--- src/rtl/audio_recorder.sv ---
// audio_recorder: captures 16-bit I2S samples from the WM8731 ADC serial
// output and issues one SRAM write per sample at incrementing addresses.
//
// Optional feature macro: AUDREC_STEREO_EN
//   undefined : left channel only, LRC rising edges are ignored.
//   defined   : left and right channels are captured and written to
//               consecutive addresses; pause/stop act on frame boundaries.
//
// Timing reference: cycle t is the first bit-clock cycle in which the ADC
// LR clock is seen low after being high. The MSB is on i_data in cycle t+1
// and the LSB in cycle t+16. The write strobe is high in cycle t+17.

module audio_recorder #(
    parameter int                ADDR_W   = 20,
    parameter logic [ADDR_W-1:0] ADDR_MAX = 20'hFFFFF
) (
    input  logic              i_clk,
    input  logic              i_rst_n,
    input  logic              i_lrc,
    input  logic              i_data,
    input  logic              i_start,
    input  logic              i_pause,
    input  logic              i_stop,
    output logic [ADDR_W-1:0] o_address,
    output logic [15:0]       o_data,
    output logic              o_valid,
    output logic [ADDR_W-1:0] o_length,
    output logic              o_finished
);

`ifdef AUDREC_STEREO_EN
    localparam bit STEREO = 1'b1;
`else
    localparam bit STEREO = 1'b0;
`endif

    localparam logic [ADDR_W-1:0] ONE = ADDR_W'(1);

    typedef enum logic [2:0] {
        S_IDLE,
        S_WAIT,
        S_SKIP,
        S_SHIFT,
        S_STORE,
        S_PAUSED,
        S_DONE
    } state_t;

    state_t              state_q;
    logic                lrc_prev_q;
    logic [15:0]         shreg_q;
    logic [3:0]          bit_cnt_q;
    logic                pause_pend_q;
    logic                stop_pend_q;
    logic                chan_q;
    logic                last_q;
    logic [ADDR_W-1:0]   addr_q;
    logic [ADDR_W-1:0]   o_address_q;
    logic [15:0]         o_data_q;
    logic                o_valid_q;
    logic [ADDR_W-1:0]   o_length_q;
    logic                o_finished_q;

    logic                lrc_fall_d;
    logic                lrc_rise_d;
    logic                chan_edge_d;
    logic [15:0]         sample_d;
    logic                frame_end_d;
    logic                wait_pause_d;

    // Edge detection on LRC, the next shifted sample and frame-boundary helpers
    always_comb begin
        lrc_fall_d   = lrc_prev_q & ~i_lrc;
        lrc_rise_d   = ~lrc_prev_q & i_lrc;
        chan_edge_d  = (STEREO && chan_q) ? lrc_rise_d : lrc_fall_d;
        sample_d     = {shreg_q[14:0], i_data};
        frame_end_d  = !STEREO || chan_q;
        wait_pause_d = i_pause && !(STEREO && chan_q);
    end

    // Capture FSM with all outputs registered
    always_ff @(posedge i_clk or negedge i_rst_n) begin
        if (!i_rst_n) begin
            state_q      <= S_IDLE;
            lrc_prev_q   <= 1'b0;
            shreg_q      <= '0;
            bit_cnt_q    <= '0;
            pause_pend_q <= 1'b0;
            stop_pend_q  <= 1'b0;
            chan_q       <= 1'b0;
            last_q       <= 1'b0;
            addr_q       <= '0;
            o_address_q  <= '0;
            o_data_q     <= '0;
            o_valid_q    <= 1'b0;
            o_length_q   <= '0;
            o_finished_q <= 1'b0;
        end else begin
            lrc_prev_q <= i_lrc;
            o_valid_q  <= 1'b0;

            case (state_q)
                S_IDLE, S_DONE: begin
                    if (!i_stop && !i_pause && i_start) begin
                        addr_q       <= '0;
                        o_length_q   <= '0;
                        pause_pend_q <= 1'b0;
                        stop_pend_q  <= 1'b0;
                        chan_q       <= 1'b0;
                        last_q       <= 1'b0;
                        o_finished_q <= 1'b0;
                        state_q      <= S_WAIT;
                    end
                end

                S_WAIT: begin
                    if (i_stop) begin
                        pause_pend_q <= 1'b0;
                        stop_pend_q  <= 1'b0;
                        o_finished_q <= 1'b1;
                        state_q      <= S_DONE;
                    end else if (wait_pause_d) begin
                        pause_pend_q <= 1'b0;
                        state_q      <= S_PAUSED;
                    end else begin
                        if (i_pause) begin
                            pause_pend_q <= 1'b1;
                        end
                        if (chan_edge_d) begin
                            state_q <= S_SKIP;
                        end
                    end
                end

                S_SKIP: begin
                    if (i_stop && !STEREO) begin
                        pause_pend_q <= 1'b0;
                        o_finished_q <= 1'b1;
                        state_q      <= S_DONE;
                    end else begin
                        if (i_stop) begin
                            stop_pend_q <= 1'b1;
                        end
                        if (i_pause) begin
                            pause_pend_q <= 1'b1;
                        end
                        shreg_q   <= sample_d;
                        bit_cnt_q <= 4'd1;
                        state_q   <= S_SHIFT;
                    end
                end

                S_SHIFT: begin
                    if (i_stop && !STEREO) begin
                        pause_pend_q <= 1'b0;
                        o_finished_q <= 1'b1;
                        state_q      <= S_DONE;
                    end else begin
                        if (i_stop) begin
                            stop_pend_q <= 1'b1;
                        end
                        if (i_pause) begin
                            pause_pend_q <= 1'b1;
                        end
                        shreg_q   <= sample_d;
                        bit_cnt_q <= bit_cnt_q + 4'd1;
                        if (bit_cnt_q == 4'd15) begin
                            o_valid_q   <= 1'b1;
                            o_data_q    <= sample_d;
                            o_address_q <= addr_q;
                            o_length_q  <= o_length_q + ONE;
                            last_q      <= (addr_q == ADDR_MAX);
                            if (addr_q != ADDR_MAX) begin
                                addr_q <= addr_q + ONE;
                            end
                            state_q <= S_STORE;
                        end
                    end
                end

                S_STORE: begin
                    chan_q <= STEREO && !chan_q;
                    if (last_q) begin
                        pause_pend_q <= 1'b0;
                        stop_pend_q  <= 1'b0;
                        o_finished_q <= 1'b1;
                        state_q      <= S_DONE;
                    end else if (frame_end_d && (stop_pend_q || (STEREO && i_stop))) begin
                        pause_pend_q <= 1'b0;
                        stop_pend_q  <= 1'b0;
                        o_finished_q <= 1'b1;
                        state_q      <= S_DONE;
                    end else if (frame_end_d && (pause_pend_q || i_pause)) begin
                        pause_pend_q <= 1'b0;
                        state_q      <= S_PAUSED;
                    end else begin
                        if (i_pause) begin
                            pause_pend_q <= 1'b1;
                        end
                        if (STEREO && i_stop) begin
                            stop_pend_q <= 1'b1;
                        end
                        state_q <= S_WAIT;
                    end
                end

                S_PAUSED: begin
                    chan_q <= 1'b0;
                    if (i_stop) begin
                        o_finished_q <= 1'b1;
                        state_q      <= S_DONE;
                    end else if (!i_pause && i_start) begin
                        state_q <= S_WAIT;
                    end
                end

                default: begin
                    state_q <= S_IDLE;
                end
            endcase
        end
    end

    assign o_address  = o_address_q;
    assign o_data     = o_data_q;
    assign o_valid    = o_valid_q;
    assign o_length   = o_length_q;
    assign o_finished = o_finished_q;

endmodule

--- config.mk ---
export PLATFORM = asap7
export DESIGN_NAME = audio_recorder
export DESIGN_NICKNAME = d
export VERILOG_FILES = /design/src/rtl/audio_recorder.sv
export SDC_FILE = /design/constraint.sdc
export NUM_CORES = 1
export LEC_CHECK = 0
export ABC_AREA = 1
export ABC_CLOCK_PERIOD_IN_PS = 420
export BUFFER_PORTS_ARGS = -buffer_cell BUFx2_ASAP7_75t_R
export CAP_MARGIN = 25
export CORE_MARGIN = 1
export CORE_UTILIZATION = 50
export CORNER = WC
export DETAILED_ROUTE_END_ITERATION = 8
export GPL_TIMING_DRIVEN = 0
export PLACE_DENSITY_LB_ADDON = 0.3
export SETUP_SLACK_MARGIN = 2.0
export SYNTH_ARGS = -nofsm -noshare
export SYNTH_HDL_FRONTEND = slang
export SYNTH_SLANG_ARGS = --single-unit
export TNS_END_PERCENT = 20
--- constraint.sdc ---
# times in ps, capacitances in fF
create_clock -name i_clk -period 420 [get_ports i_clk]
set_input_delay 84 -clock i_clk [delete_from_list [all_inputs] [get_ports i_clk]]
set_output_delay 84 -clock i_clk [all_outputs]
set_load 10 [all_outputs]
==> results of run 1 <==
==> sequential cells by signal, summed over array words and instances, names as in the netlist <==
name          flops
addr_q           20
lrc_prev_q        1
bit_cnt_q         4
o_length         20
o_valid           1
state_q           3
last_q            1
o_finished        1
o_address        20
o_data           16
shreg_q          15
pause_pend_q      1
==> layout by cell type (no fill, tap or decap), drive strengths merged <==
| cell | netlist | routed |
|---|---|---|
| NAND3 | 10 | 10 |
| NOR2 | 106 | 106 |
| CKINVDC | 0 | 1 |
| OA211 | 2 | 2 |
| DFFASRHQN | 103 | 103 |
| AOI21 | 22 | 22 |
| AND4 | 3 | 3 |
| OR3 | 13 | 13 |
| AND3 | 9 | 9 |
| TIEHI | 1 | 103 |
| NAND2 | 65 | 65 |
| AOI22 | 1 | 1 |
| NOR3 | 6 | 6 |
| AO22 | 2 | 2 |
| BUF | 27 | 148 |
| XOR2 | 10 | 10 |
| OA21 | 8 | 8 |
| AO21 | 68 | 68 |
| AND2 | 22 | 22 |
| OR2 | 1 | 1 |
| OAI21 | 72 | 72 |
| INV | 106 | 110 |
==> worst max path at each step <==
stage / from / to / slack (ps) / cells after the start
after floorplan: addr_q[0] / addr_q[18] / -43 / 9
after global placement: addr_q[4] / addr_q[3] / -84 / 9
after detailed placement: addr_q[4] / addr_q[1] / -93 / 9
after CTS: state_q[1] / addr_q[11] / -5 / 10
after global routing: state_q[1] / addr_q[11] / -23 / 10
final: state_q[0] / o_length[3] / -13 / 9
==> what timing repair did <==
| item | 4_1_cts | 5_1_grt |
|---|---|---|
| gates cloned | 2 | 1 |
| setup buffers | 35 | 4 |
| pin swaps | 17 | 1 |
| setup endpoints to repair | 83 | 87 |
| gates resized for setup | 37 | 23 |
| hold buffers | 2 | 1 |
| hold endpoints to repair | 27 | 3 |
==> metal layers <==
metal,track usage (%),vias up,wire length [µm]
M3,19.4,328,876
M4,2.14,40,154
M7,0,-,0
M2,21.9,3508,651
M5,2.54,0,39
M6,0,0,0
M1,-,2404,-
==> where the power goes <==
part | leakage [nW] | switching [W] | internal, W
sequential | 222 | 0.0000306 | 0.000216
clock | 27.4 | 0.0000792 | 0.0000444
combinational | 886 | 0.000266 | 0.000175
==> kinds of logic after synthesis <==
family | count (synthesis)
buf+inv | 133
compound gates | 175
simple gates | 235
flops | 103
other cells | 1
xor+xnor | 10
==> final cells by class <==
cell class | instances | share of cell area (%)
repair buffers | 110 | 8.65
inverters | 106 | 4.53
tie cells | 103 | 4.13
well taps | 98 | 2.62
multi-input cells | 420 | 39.5
clock inverters | 5 | 0.641
plain buffers | 27 | 3.03
flip-flops and latches | 103 | 35.8
clock buffers | 11 | 1.07
==> metrics by stage <==
stage / std cells / util [%] / area, µm² / setup WS (ps)
detailed placement: 922 / 57.8 / 102 / -92.6
global route: 983 / 62.1 / 109 / -23.1
finish: 983 / 62.1 / 109 / -13.4
floorplan: 759 / - / 93.3 / -42.9
CTS: 977 / 61.4 / 108 / -4.52
global placement: 920 / 57.4 / 101 / -83.5
==> metrics.txt, run 1 <==
# TYPE chip_impl_metric gauge
chip_impl_metric{name="synthCells",unit=""} 657
chip_impl_metric{name="cap_violations",unit=""} 0
chip_impl_info{name="path_delay_family",value="buffers and inverters"} 1
chip_impl_metric{name="clock_h_tree_levels",unit=""} 3
chip_impl_info{name="hold_path.startpoint",value="i_lrc"} 1
chip_impl_metric{name="synth.yosys.warnings",unit=""} 1
chip_impl_metric{name="postSynthAreaPerCell",unit="µm²"} 0.135
chip_impl_metric{name="worst-path-buf-inv",unit=""} 4
chip_impl_metric{name="timing.reg2reg.setup_slack",unit="ps"} -13
chip_impl_metric{name="drt_pre_antenna_iters",unit=""} 2
chip_impl_info{name="synth_flop_cell",value="DFFASRHQNx1_ASAP7_75t_R"} 1
chip_impl_metric{name="count_of_input_and_output_buffers",unit=""} 63
chip_impl_metric{name="timing_hold_violations_final",unit=""} 0
chip_impl_metric{name="grtUsageTotal",unit="%"} 9.41
chip_impl_metric{name="antenna_cells_inserted",unit=""} 0
chip_impl_metric{name="timing.setup.tns",unit="ps"} -223
chip_impl_metric{name="chipHeight",unit="µm"} 15.3
chip_impl_info{name="leading_area_contributor_after_synthesis",value="DFFASRHQNx1_ASAP7_75t_R"} 1
chip_impl_metric{name="die_area",unit="µm²"} 235
chip_impl_metric{name="synthXorXnorAreaFrac",unit="%"} 1.80
chip_impl_metric{name="gr-total-overflow",unit=""} 0
chip_impl_metric{name="finalWorstPathRequiredPeriod",unit="ps"} 433
chip_impl_metric{name="multi_input_comb_area",unit="µm²"} 43.1
chip_impl_info{name="setup.worst_path.start_class",value="flip-flop"} 1
chip_impl_metric{name="vias",unit=""} 6280
chip_impl_metric{name="design.final.nets",unit=""} 887
chip_impl_info{name="outcome",value="complete, but fails checks"} 1
chip_impl_metric{name="fraction_of_the_mapped_netlist_area_in_compound_gates",unit="%"} 20.7
chip_impl_metric{name="fp-row-count",unit=""} 49
chip_impl_info{name="unrepaired_setup_endpoints_after_global_routing",value="yes"} 1
chip_impl_metric{name="worst_setup_hold_path_clk_slew",unit="ps"} 45
chip_impl_metric{name="peak_per_stage_delay_on_the_critical_path",unit="ps"} 95
chip_impl_metric{name="cts-buffers-inserted",unit=""} 9
chip_impl_metric{name="timing.critical_path.arrival",unit="ps"} 505
chip_impl_info{name="setup.worst_path.end_class",value="flip-flop"} 1
chip_impl_metric{name="global_route_wire_length_before_repair",unit="mm"} 2.84
chip_impl_metric{name="core_area",unit="µm²"} 176
chip_impl_info{name="clk_root_buffer_cell",value="BUFx4_ASAP7_75t_R"} 1
chip_impl_metric{name="syn2layout_area_growth",unit="%"} 22.8
chip_impl_metric{name="fin_worst_hold_slack",unit="ps"} 7.37
chip_impl_metric{name="routed_via_density",unit=""} 6.39
chip_impl_metric{name="place_hpwl",unit="mm"} 1.28
chip_impl_metric{name="fmax",unit="GHz"} 2.31
chip_impl_metric{name="worstRegToRegCells",unit=""} 9
chip_impl_info{name="synth_top_cells_by_area",value="DFFASRHQNx1_ASAP7_75t_R, NOR2x1_ASAP7_75t_R, OAI21x1_ASAP7_75t_R, AO21x1_ASAP7_75t_R, NAND2x1_ASAP7_75t_R"} 1
chip_impl_metric{name="worst_margin_slew",unit="ps"} 102
chip_impl_metric{name="slew_violations",unit=""} 0
chip_impl_metric{name="synth-simple-area-share",unit="%"} 25.3
chip_impl_info{name="min_delay_worst_endpoint",value="lrc_prev_q"} 1
chip_impl_metric{name="postSynth.asyncResetShare",unit="%"} 100
chip_impl_info{name="critical-path-slowest-cell",value="DFFASRHQNx1_ASAP7_75t_R"} 1
chip_impl_info{name="tritoncts",value="built"} 1
chip_impl_metric{name="synth_sequential_area_ratio",unit="%"} 43.9
chip_impl_info{name="synthMostInstantiatedCell",value="DFFASRHQNx1_ASAP7_75t_R"} 1
chip_impl_metric{name="synth_area",unit="µm²"} 88.9
chip_impl_metric{name="synthAdderAreaFrac",unit="%"} 0
chip_impl_metric{name="fp.dieW",unit="µm"} 15.3
chip_impl_info{name="failed_checks",value="setup timing"} 1
chip_impl_metric{name="remaining_drc_errors",unit=""} 0
chip_impl_metric{name="finalCritPeriodShare",unit="%"} 103
chip_impl_info{name="worst_r2r_startpoint",value="state_q[0]"} 1
chip_impl_metric{name="report.power.total",unit="W"} 0.000813
chip_impl_metric{name="crit_required",unit="ps"} 492
chip_impl_metric{name="max-clock-path-buffers",unit=""} 2
chip_impl_info{name="timing.critical_path.mode_cell",value="BUFx6f_ASAP7_75t_R"} 1
chip_impl_info{name="path_class",value="flip-flop to flip-flop"} 1
chip_impl_metric{name="seq_area",unit="µm²"} 39.0
chip_impl_metric{name="yosysTopAreaCellShare",unit="%"} 43.9
chip_impl_metric{name="grt_start_max_net_pins",unit=""} 47
chip_impl_metric{name="routed_len_inst",unit="µm"} 1.75
chip_impl_metric{name="boundaryPins",unit=""} 65
chip_impl_metric{name="synth_register_bits",unit=""} 103
chip_impl_info{name="reg2reg_to",value="o_length[3]"} 1
chip_impl_info{name="synth_comb_area_leader",value="simple AND/OR/NAND/NOR gates"} 1
chip_impl_info{name="timing.critical_path.cells",value="BUFx6f -> INVx3 -> NAND3x1 -> OAI21x1 -> BUFx6f -> NAND3x2 -> BUFx6f -> AO21x1 -> AND2x2"} 1
chip_impl_metric{name="nFillCells",unit=""} 931
chip_impl_metric{name="timing.max_slew.rel_slack",unit="%"} 68.1
chip_impl_metric{name="post_synth_num_cell_types",unit=""} 31
chip_impl_metric{name="vdd.ir_drop.worst",unit="µV"} 3500
chip_impl_metric{name="via_count_of_the_first_global_routing_pass",unit=""} 6039
chip_impl_info{name="min-delay-path-class",value="input pin to flip-flop"} 1
chip_impl_metric{name="power.density_cell_area",unit="mW/mm²"} 7460
chip_impl_metric{name="tritoncts_num_sinks",unit=""} 103
chip_impl_metric{name="p_leak",unit="nW"} 1140
chip_impl_metric{name="timing.hold.worst_path_depth",unit=""} 2
chip_impl_metric{name="detailedRoute.firstIterationViolations",unit=""} 109
chip_impl_metric{name="ant_nets",unit=""} 0
chip_impl_metric{name="initial_utilization",unit="%"} 50.6
chip_impl_metric{name="timing.final.setup_violations",unit=""} 40
chip_impl_metric{name="routabilityCongestion",unit=""} 0.556
chip_impl_metric{name="layout-drive-gt1-share",unit="%"} 25.3
chip_impl_metric{name="clkLatencyLatePin",unit="ps"} 100
chip_impl_metric{name="worst-path-max-fanout",unit=""} 7
chip_impl_info{name="synth_common_cells",value="DFFASRHQNx1_ASAP7_75t_R, NOR2x1_ASAP7_75t_R, INVx1_ASAP7_75t_R, OAI21x1_ASAP7_75t_R, AO21x1_ASAP7_75t_R"} 1
chip_impl_metric{name="final_routed_wirelength",unit="mm"} 1.72
chip_impl_metric{name="setup_slack",unit="ps"} -13.4
chip_impl_metric{name="clock_skew",unit="ps"} 8.57
Note: power is estimated with default switching activity, not from simulation.
==> run 2: changes to the inputs <==
- GPL_TIMING_DRIVEN: 0 -> unset
==> metrics.txt, run 2 (synthesis results as in run 1) <==
# TYPE chip_impl_metric gauge
chip_impl_info{name="outcome",value="complete, but fails checks"} 1
chip_impl_info{name="failed_checks",value="setup timing"} 1
chip_impl_metric{name="max-clock-path-buffers",unit=""} 2
chip_impl_metric{name="clock_h_tree_levels",unit=""} 3
chip_impl_metric{name="routabilityCongestion",unit=""} 0.548
chip_impl_metric{name="postPlaceCellArea",unit="µm²"} 105
chip_impl_metric{name="place_hpwl",unit="mm"} 1.31
chip_impl_metric{name="vias",unit=""} 6312
chip_impl_metric{name="worst-path-buf-inv",unit=""} 2
chip_impl_metric{name="initial_utilization",unit="%"} 50.6
chip_impl_metric{name="grt_start_max_net_pins",unit=""} 38
chip_impl_metric{name="finalWorstPathRequiredPeriod",unit="ps"} 446
chip_impl_metric{name="core_area",unit="µm²"} 176
chip_impl_info{name="mostFrequentLayoutCell",value="BUFx2_ASAP7_75t_R"} 1
chip_impl_metric{name="worst-path-max-fanout",unit=""} 8
chip_impl_metric{name="routed_wire_length_on_m3",unit="µm"} 875
chip_impl_info{name="unrepaired_setup_endpoints_after_global_routing",value="yes"} 1
chip_impl_metric{name="m4RoutedLength",unit="µm"} 165
chip_impl_metric{name="p_leak",unit="nW"} 1140
chip_impl_metric{name="syn2layout_area_growth",unit="%"} 22.9
chip_impl_metric{name="final-instance-count-excl-fill",unit=""} 996
chip_impl_metric{name="m2_wirelength",unit="µm"} 625
chip_impl_metric{name="chipHeight",unit="µm"} 15.3
chip_impl_metric{name="nFillCells",unit=""} 912
chip_impl_metric{name="cts-buffers-inserted",unit=""} 9
chip_impl_metric{name="timing.critical_path.arrival",unit="ps"} 517
chip_impl_metric{name="place.detailed.instances",unit=""} 968
chip_impl_metric{name="tritoncts_num_sinks",unit=""} 103
chip_impl_metric{name="vdd.ir_drop.worst",unit="µV"} 3220
chip_impl_metric{name="worst_margin_slew",unit="ps"} 141
chip_impl_metric{name="setup_slack",unit="ps"} -26.2
chip_impl_info{name="min-delay-path-class",value="input pin to flip-flop"} 1
chip_impl_metric{name="detailedRoute.firstIterationViolations",unit=""} 115
chip_impl_metric{name="timing.final.setup_violations",unit=""} 69
chip_impl_metric{name="drt_pre_antenna_iters",unit=""} 4
chip_impl_metric{name="fp.dieW",unit="µm"} 15.3
chip_impl_metric{name="routed_via_density",unit=""} 6.34
chip_impl_info{name="setup.worst_path.end_class",value="flip-flop"} 1
chip_impl_metric{name="timing.max_slew.rel_slack",unit="%"} 55.9
chip_impl_metric{name="count_of_input_and_output_buffers",unit=""} 64
chip_impl_metric{name="die_area",unit="µm²"} 235
chip_impl_metric{name="design.final.nets",unit=""} 901
chip_impl_metric{name="finalCritPeriodShare",unit="%"} 106
chip_impl_metric{name="report.power.total",unit="W"} 0.000802
chip_impl_metric{name="remaining_drc_errors",unit=""} 0
chip_impl_info{name="timing.critical_path.cells",value="BUFx2 -> NAND3x1 -> OAI21x1 -> NAND2x1 -> NOR2x2 -> BUFx6f -> OAI21x1 -> AND2x2"} 1
chip_impl_info{name="timing.critical_path.mode_cell",value="OAI21x1_ASAP7_75t_R"} 1
chip_impl_metric{name="fin_worst_hold_slack",unit="ps"} 12.3
chip_impl_metric{name="clock_skew",unit="ps"} 8.32
chip_impl_info{name="tritoncts",value="built"} 1
chip_impl_info{name="leading_cell_types_in_the_layout_fill_and_taps_excluded",value="BUFx2_ASAP7_75t_R, DFFASRHQNx1_ASAP7_75t_R, TIEHIx1_ASAP7_75t_R"} 1
chip_impl_metric{name="slew_violations",unit=""} 0
chip_impl_metric{name="timing_hold_violations_final",unit=""} 0
chip_impl_metric{name="grtUsageTotal",unit="%"} 9.31
chip_impl_metric{name="final_routed_wirelength",unit="mm"} 1.71
chip_impl_metric{name="design_area",unit="µm²"} 109
chip_impl_metric{name="fmax",unit="GHz"} 2.24
chip_impl_metric{name="fp-row-count",unit=""} 49
chip_impl_info{name="setup.worst_path.start_class",value="flip-flop"} 1
chip_impl_metric{name="ant_nets",unit=""} 0
chip_impl_metric{name="peak_per_stage_delay_on_the_critical_path",unit="ps"} 121
chip_impl_metric{name="gr-total-overflow",unit=""} 0
chip_impl_metric{name="layout-drive-gt1-share",unit="%"} 26.7
chip_impl_info{name="clk_root_buffer_cell",value="BUFx4_ASAP7_75t_R"} 1
chip_impl_metric{name="via_count_of_the_first_global_routing_pass",unit=""} 6165
chip_impl_metric{name="clkLatencyLatePin",unit="ps"} 98
chip_impl_metric{name="routed_len_inst",unit="µm"} 1.71
chip_impl_metric{name="boundaryPins",unit=""} 65
chip_impl_info{name="critical-path-slowest-cell",value="DFFASRHQNx1_ASAP7_75t_R"} 1
chip_impl_metric{name="crit_required",unit="ps"} 491
chip_impl_info{name="path_delay_family",value="simple AND/OR/NAND/NOR gates"} 1
chip_impl_metric{name="global_route_wire_length_before_repair",unit="mm"} 2.85
chip_impl_metric{name="worst_setup_hold_path_clk_slew",unit="ps"} 48
chip_impl_metric{name="antenna_cells_inserted",unit=""} 0
chip_impl_info{name="path_class",value="flip-flop to flip-flop"} 1
chip_impl_metric{name="power.density_cell_area",unit="mW/mm²"} 7340
chip_impl_metric{name="cap_violations",unit=""} 0
## run 2: changes by cell type in the layout (fill, tap and decap cells not counted), sizes merged
cell	before	now
INV	110	111
BUF	148	159
NAND2	65	66
## run 2: area by class of cell
cell class	instances	area (µm²)	area share, %
multi-input combinational	421	43.2	39.5
sequential	103	39.0	35.7
timing repair buffer	150	13.0	11.9
inverter	106	4.94	4.52
tie	103	4.51	4.12
tap	98	2.86	2.62
clock buffer	9	0.919	0.841
clock inverter	6	0.758	0.694
## run 2: what timing repair did
item / in CTS / in global routing
gates cloned: 0 / 1
pin swaps: 10 / 2
hold endpoints to repair: 5 / 1
resized for setup: 23 / 17
endpoints found under the setup margin: 76 / 91
setup buffers: 7 / 2
hold buffers: 2 / 1
## run 2: stage by stage
| step | utilization (%) | setup slack, ps | TNS [ps] |
|---|---|---|---|
| 2_1_floorplan | - | -42.9 | -1011 |
| 3_3_place_gp | 59.7 | -26.2 | -507 |
| 3_5_place_dp | 59.7 | -40.2 | -880 |
| 4_1_cts | 61.6 | -20.5 | -851 |
| 5_1_grt | 62.2 | -37.4 | -2071 |
| 6_report | 62.2 | -26.2 | -1033 |
## run 2: worst paths after layout
check	cells after the start	from	endpoint	slack, ps
setup / recovery	8	state_q[2]	o_length[8]	-26
hold / removal	2	i_data	o_data[0]	12
setup reg to reg	8	state_q[2]	o_length[8]	-26
hold reg to reg	1	shreg_q[14]	shreg_q[14]	87
max in group asynchronous	3	i_rst_n	o_length[3]	252
min in group asynchronous	2	i_rst_n	o_data[5]	23
## run 2: layer usage
layer	up-vias	share of wire [%]	global-route usage, %
M7	-	0	0
M6	0	0	0
M5	0	2.3	2.42
M4	45	9.7	2.22
M3	344	51	19.5
M2	3490	37	21.3
M1	2433	-	-
## run 2: power breakdown
| group | switching (W) | internal, W |
|---|---|---|
| logic | 0.000267 | 0.000174 |
| registers | 0.0000277 | 0.000216 |
| clock network | 0.0000791 | 0.0000370 |
==> run 3: changes to the inputs <==
- ABC_CLOCK_PERIOD_IN_PS: 420 -> 469
- clock period: 420 -> 469 ps (I/O delays scaled with it)
==> metrics.txt, run 3 (synthesis results as in run 1) <==
# TYPE chip_impl_metric gauge
chip_impl_info{name="worst_r2r_startpoint",value="state_q[2]"} 1
chip_impl_metric{name="cap_violations",unit=""} 0
chip_impl_metric{name="drt_pre_antenna_iters",unit=""} 4
chip_impl_metric{name="design_area",unit="µm²"} 106
chip_impl_metric{name="global_route_wire_length_before_repair",unit="mm"} 2.71
chip_impl_metric{name="worstRegToRegCells",unit=""} 10
chip_impl_info{name="reg2reg_to",value="o_length[2]"} 1
chip_impl_info{name="timing.critical_path.cells",value="INVx4 -> BUFx4f -> NAND2x2 -> BUFx2 -> NAND2x1 -> OAI21x1 -> NOR2x2 -> BUFx3 -> AO21x1 -> AND2x2"} 1
chip_impl_metric{name="boundaryPins",unit=""} 65
chip_impl_metric{name="antenna_cells_inserted",unit=""} 0
chip_impl_metric{name="postPlaceCellArea",unit="µm²"} 102
chip_impl_metric{name="via_count_of_the_first_global_routing_pass",unit=""} 5748
chip_impl_metric{name="timing.final.setup_violations",unit=""} 0
chip_impl_metric{name="syn2layout_area_growth",unit="%"} 19.4
chip_impl_metric{name="detailedRoute.firstIterationViolations",unit=""} 136
chip_impl_metric{name="timing_hold_violations_final",unit=""} 0
chip_impl_metric{name="worst-path-max-fanout",unit=""} 5
chip_impl_metric{name="clkLatencyLatePin",unit="ps"} 100
chip_impl_info{name="clk_root_buffer_cell",value="BUFx4_ASAP7_75t_R"} 1
chip_impl_metric{name="vdd.ir_drop.worst",unit="µV"} 2780
chip_impl_metric{name="max-clock-path-buffers",unit=""} 2
chip_impl_metric{name="post-place-ws",unit="ps"} -1.68
chip_impl_metric{name="routed_len_inst",unit="µm"} 1.72
chip_impl_metric{name="gr-total-overflow",unit=""} 0
chip_impl_metric{name="grt_start_max_net_pins",unit=""} 45
chip_impl_metric{name="slew_violations",unit=""} 0
chip_impl_metric{name="die_area",unit="µm²"} 235
chip_impl_metric{name="timing.setup.tns",unit="ps"} 0
chip_impl_info{name="critPathCapture",value="o_length[2]"} 1
chip_impl_metric{name="clock_skew",unit="ps"} 8.54
chip_impl_metric{name="nFillCells",unit=""} 916
chip_impl_info{name="leading_cell_types_in_the_layout_fill_and_taps_excluded",value="DFFASRHQNx1_ASAP7_75t_R, TIEHIx1_ASAP7_75t_R, NOR2x1_ASAP7_75t_R"} 1
chip_impl_metric{name="finalWorstPathRequiredPeriod",unit="ps"} 454
chip_impl_metric{name="routed_via_density",unit=""} 6.37
chip_impl_metric{name="vias",unit=""} 6161
chip_impl_metric{name="routabilityCongestion",unit=""} 0.558
chip_impl_metric{name="tritoncts_num_sinks",unit=""} 103
chip_impl_info{name="critical-path-slowest-cell",value="DFFASRHQNx1_ASAP7_75t_R"} 1
chip_impl_metric{name="ant_nets",unit=""} 0
chip_impl_metric{name="fp-row-count",unit=""} 49
chip_impl_metric{name="p_leak",unit="nW"} 1050
chip_impl_metric{name="finalCritPeriodShare",unit="%"} 96.7
chip_impl_metric{name="chipHeight",unit="µm"} 15.3
chip_impl_metric{name="layout-drive-gt1-share",unit="%"} 23.2
chip_impl_metric{name="initial_utilization",unit="%"} 50.6
chip_impl_info{name="min-delay-path-class",value="input pin to asynchronous set/reset pin"} 1
chip_impl_metric{name="peak_per_stage_delay_on_the_critical_path",unit="ps"} 118
chip_impl_metric{name="remaining_drc_errors",unit=""} 0
chip_impl_metric{name="design.final.nets",unit=""} 871
chip_impl_info{name="crit_start",value="state_q[2]"} 1
chip_impl_metric{name="crit_required",unit="ps"} 542
chip_impl_info{name="setup.worst_path.start_class",value="flip-flop"} 1
chip_impl_info{name="setup.worst_path.end_class",value="flip-flop"} 1
chip_impl_info{name="path_class",value="flip-flop to flip-flop"} 1
chip_impl_info{name="unrepaired_setup_endpoints_after_global_routing",value="yes"} 1
chip_impl_metric{name="fp.dieW",unit="µm"} 15.3
chip_impl_metric{name="fmax",unit="GHz"} 2.20
chip_impl_metric{name="fin_worst_hold_slack",unit="ps"} 9.10
chip_impl_metric{name="place_hpwl",unit="mm"} 1.25
chip_impl_info{name="tritoncts",value="built"} 1
chip_impl_metric{name="timing.max_slew.rel_slack",unit="%"} 49.9
chip_impl_metric{name="setup_slack",unit="ps"} 15.3
chip_impl_metric{name="power.density_cell_area",unit="mW/mm²"} 6530
chip_impl_metric{name="core_area",unit="µm²"} 176
chip_impl_metric{name="worst_margin_slew",unit="ps"} 160
chip_impl_metric{name="timing.reg2reg.setup_slack",unit="ps"} 15
chip_impl_metric{name="clock_h_tree_levels",unit=""} 3
chip_impl_metric{name="grtUsageTotal",unit="%"} 8.89
chip_impl_metric{name="cts-buffers-inserted",unit=""} 9
chip_impl_metric{name="final_routed_wirelength",unit="mm"} 1.66
chip_impl_metric{name="worst_setup_hold_path_clk_slew",unit="ps"} 52
chip_impl_metric{name="count_of_input_and_output_buffers",unit=""} 64
chip_impl_info{name="outcome",value="complete, no violations"} 1
chip_impl_metric{name="timing.critical_path.arrival",unit="ps"} 527
==> run 3: worst min path at each step <==
stage | start | to | slack [ps] | cells past startpoint
CTS | i_lrc | lrc_prev_q | 12 | 2
detailed placement | shreg_q[14] | shreg_q[14] | 90 | 1
global placement | shreg_q[14] | shreg_q[14] | 88 | 1
finish | i_rst_n | o_data[6] | 9 | 1
floorplan | i_rst_n | addr_q[0] | 66 | 0
global route | i_lrc | lrc_prev_q | 8 | 2
==> run 3: routing by layer <==
| layer | up-vias | global-route usage (%) | wire [µm] |
|---|---|---|---|
| M7 | - | 0 | 0 |
| M6 | 0 | 0 | 0 |
| M5 | 0 | 2.06 | 36 |
| M4 | 39 | 2.41 | 176 |
| M3 | 362 | 17.8 | 833 |
| M2 | 3387 | 21.3 | 612 |
| M1 | 2373 | - | - |
==> run 3: what timing repair did <==
item	CTS	global route
gates cloned	0	2
hold endpoints to repair	1	0
setup endpoints to repair	46	70
setup buffers	4	8
pin swaps	1	7
hold buffers	1	0
resized for setup	2	23
==> run 3: worst max-delay path, delay by kind of cell (launching register included) <==
family / cells / cell delay (ps)
simple gates: 4 / 112
buf+inv: 4 / 137
compound gates: 2 / 58
flops: 1 / 118
==> run 3: through the flow <==
stage	total power, W	util (%)	cells
after floorplan	0.000493	-	759
after global placement	0.000533	58.0	936
after detailed placement	0.000538	58.0	936
after CTS	0.000657	59.4	957
after global routing	0.000719	60.4	967
final	0.000693	60.4	967
==> run 3: final cells by class <==
type | instances | area (µm²) | area share [%]
multi-input combinational | 421 | 42.9 | 40.5
sequential | 103 | 39.0 | 36.8
timing repair buffer | 120 | 9.74 | 9.18
inverter | 106 | 4.87 | 4.59
tie | 103 | 4.51 | 4.25
tap | 98 | 2.86 | 2.69
clock inverter | 7 | 1.21 | 1.14
clock buffer | 9 | 0.919 | 0.866
==> run 3: power breakdown <==
part | leakage [nW] | internal, W | switching (W)
logic | 798 | 0.000126 | 0.000231
clock network | 28.7 | 0.0000365 | 0.0000769
registers | 222 | 0.000194 | 0.0000266
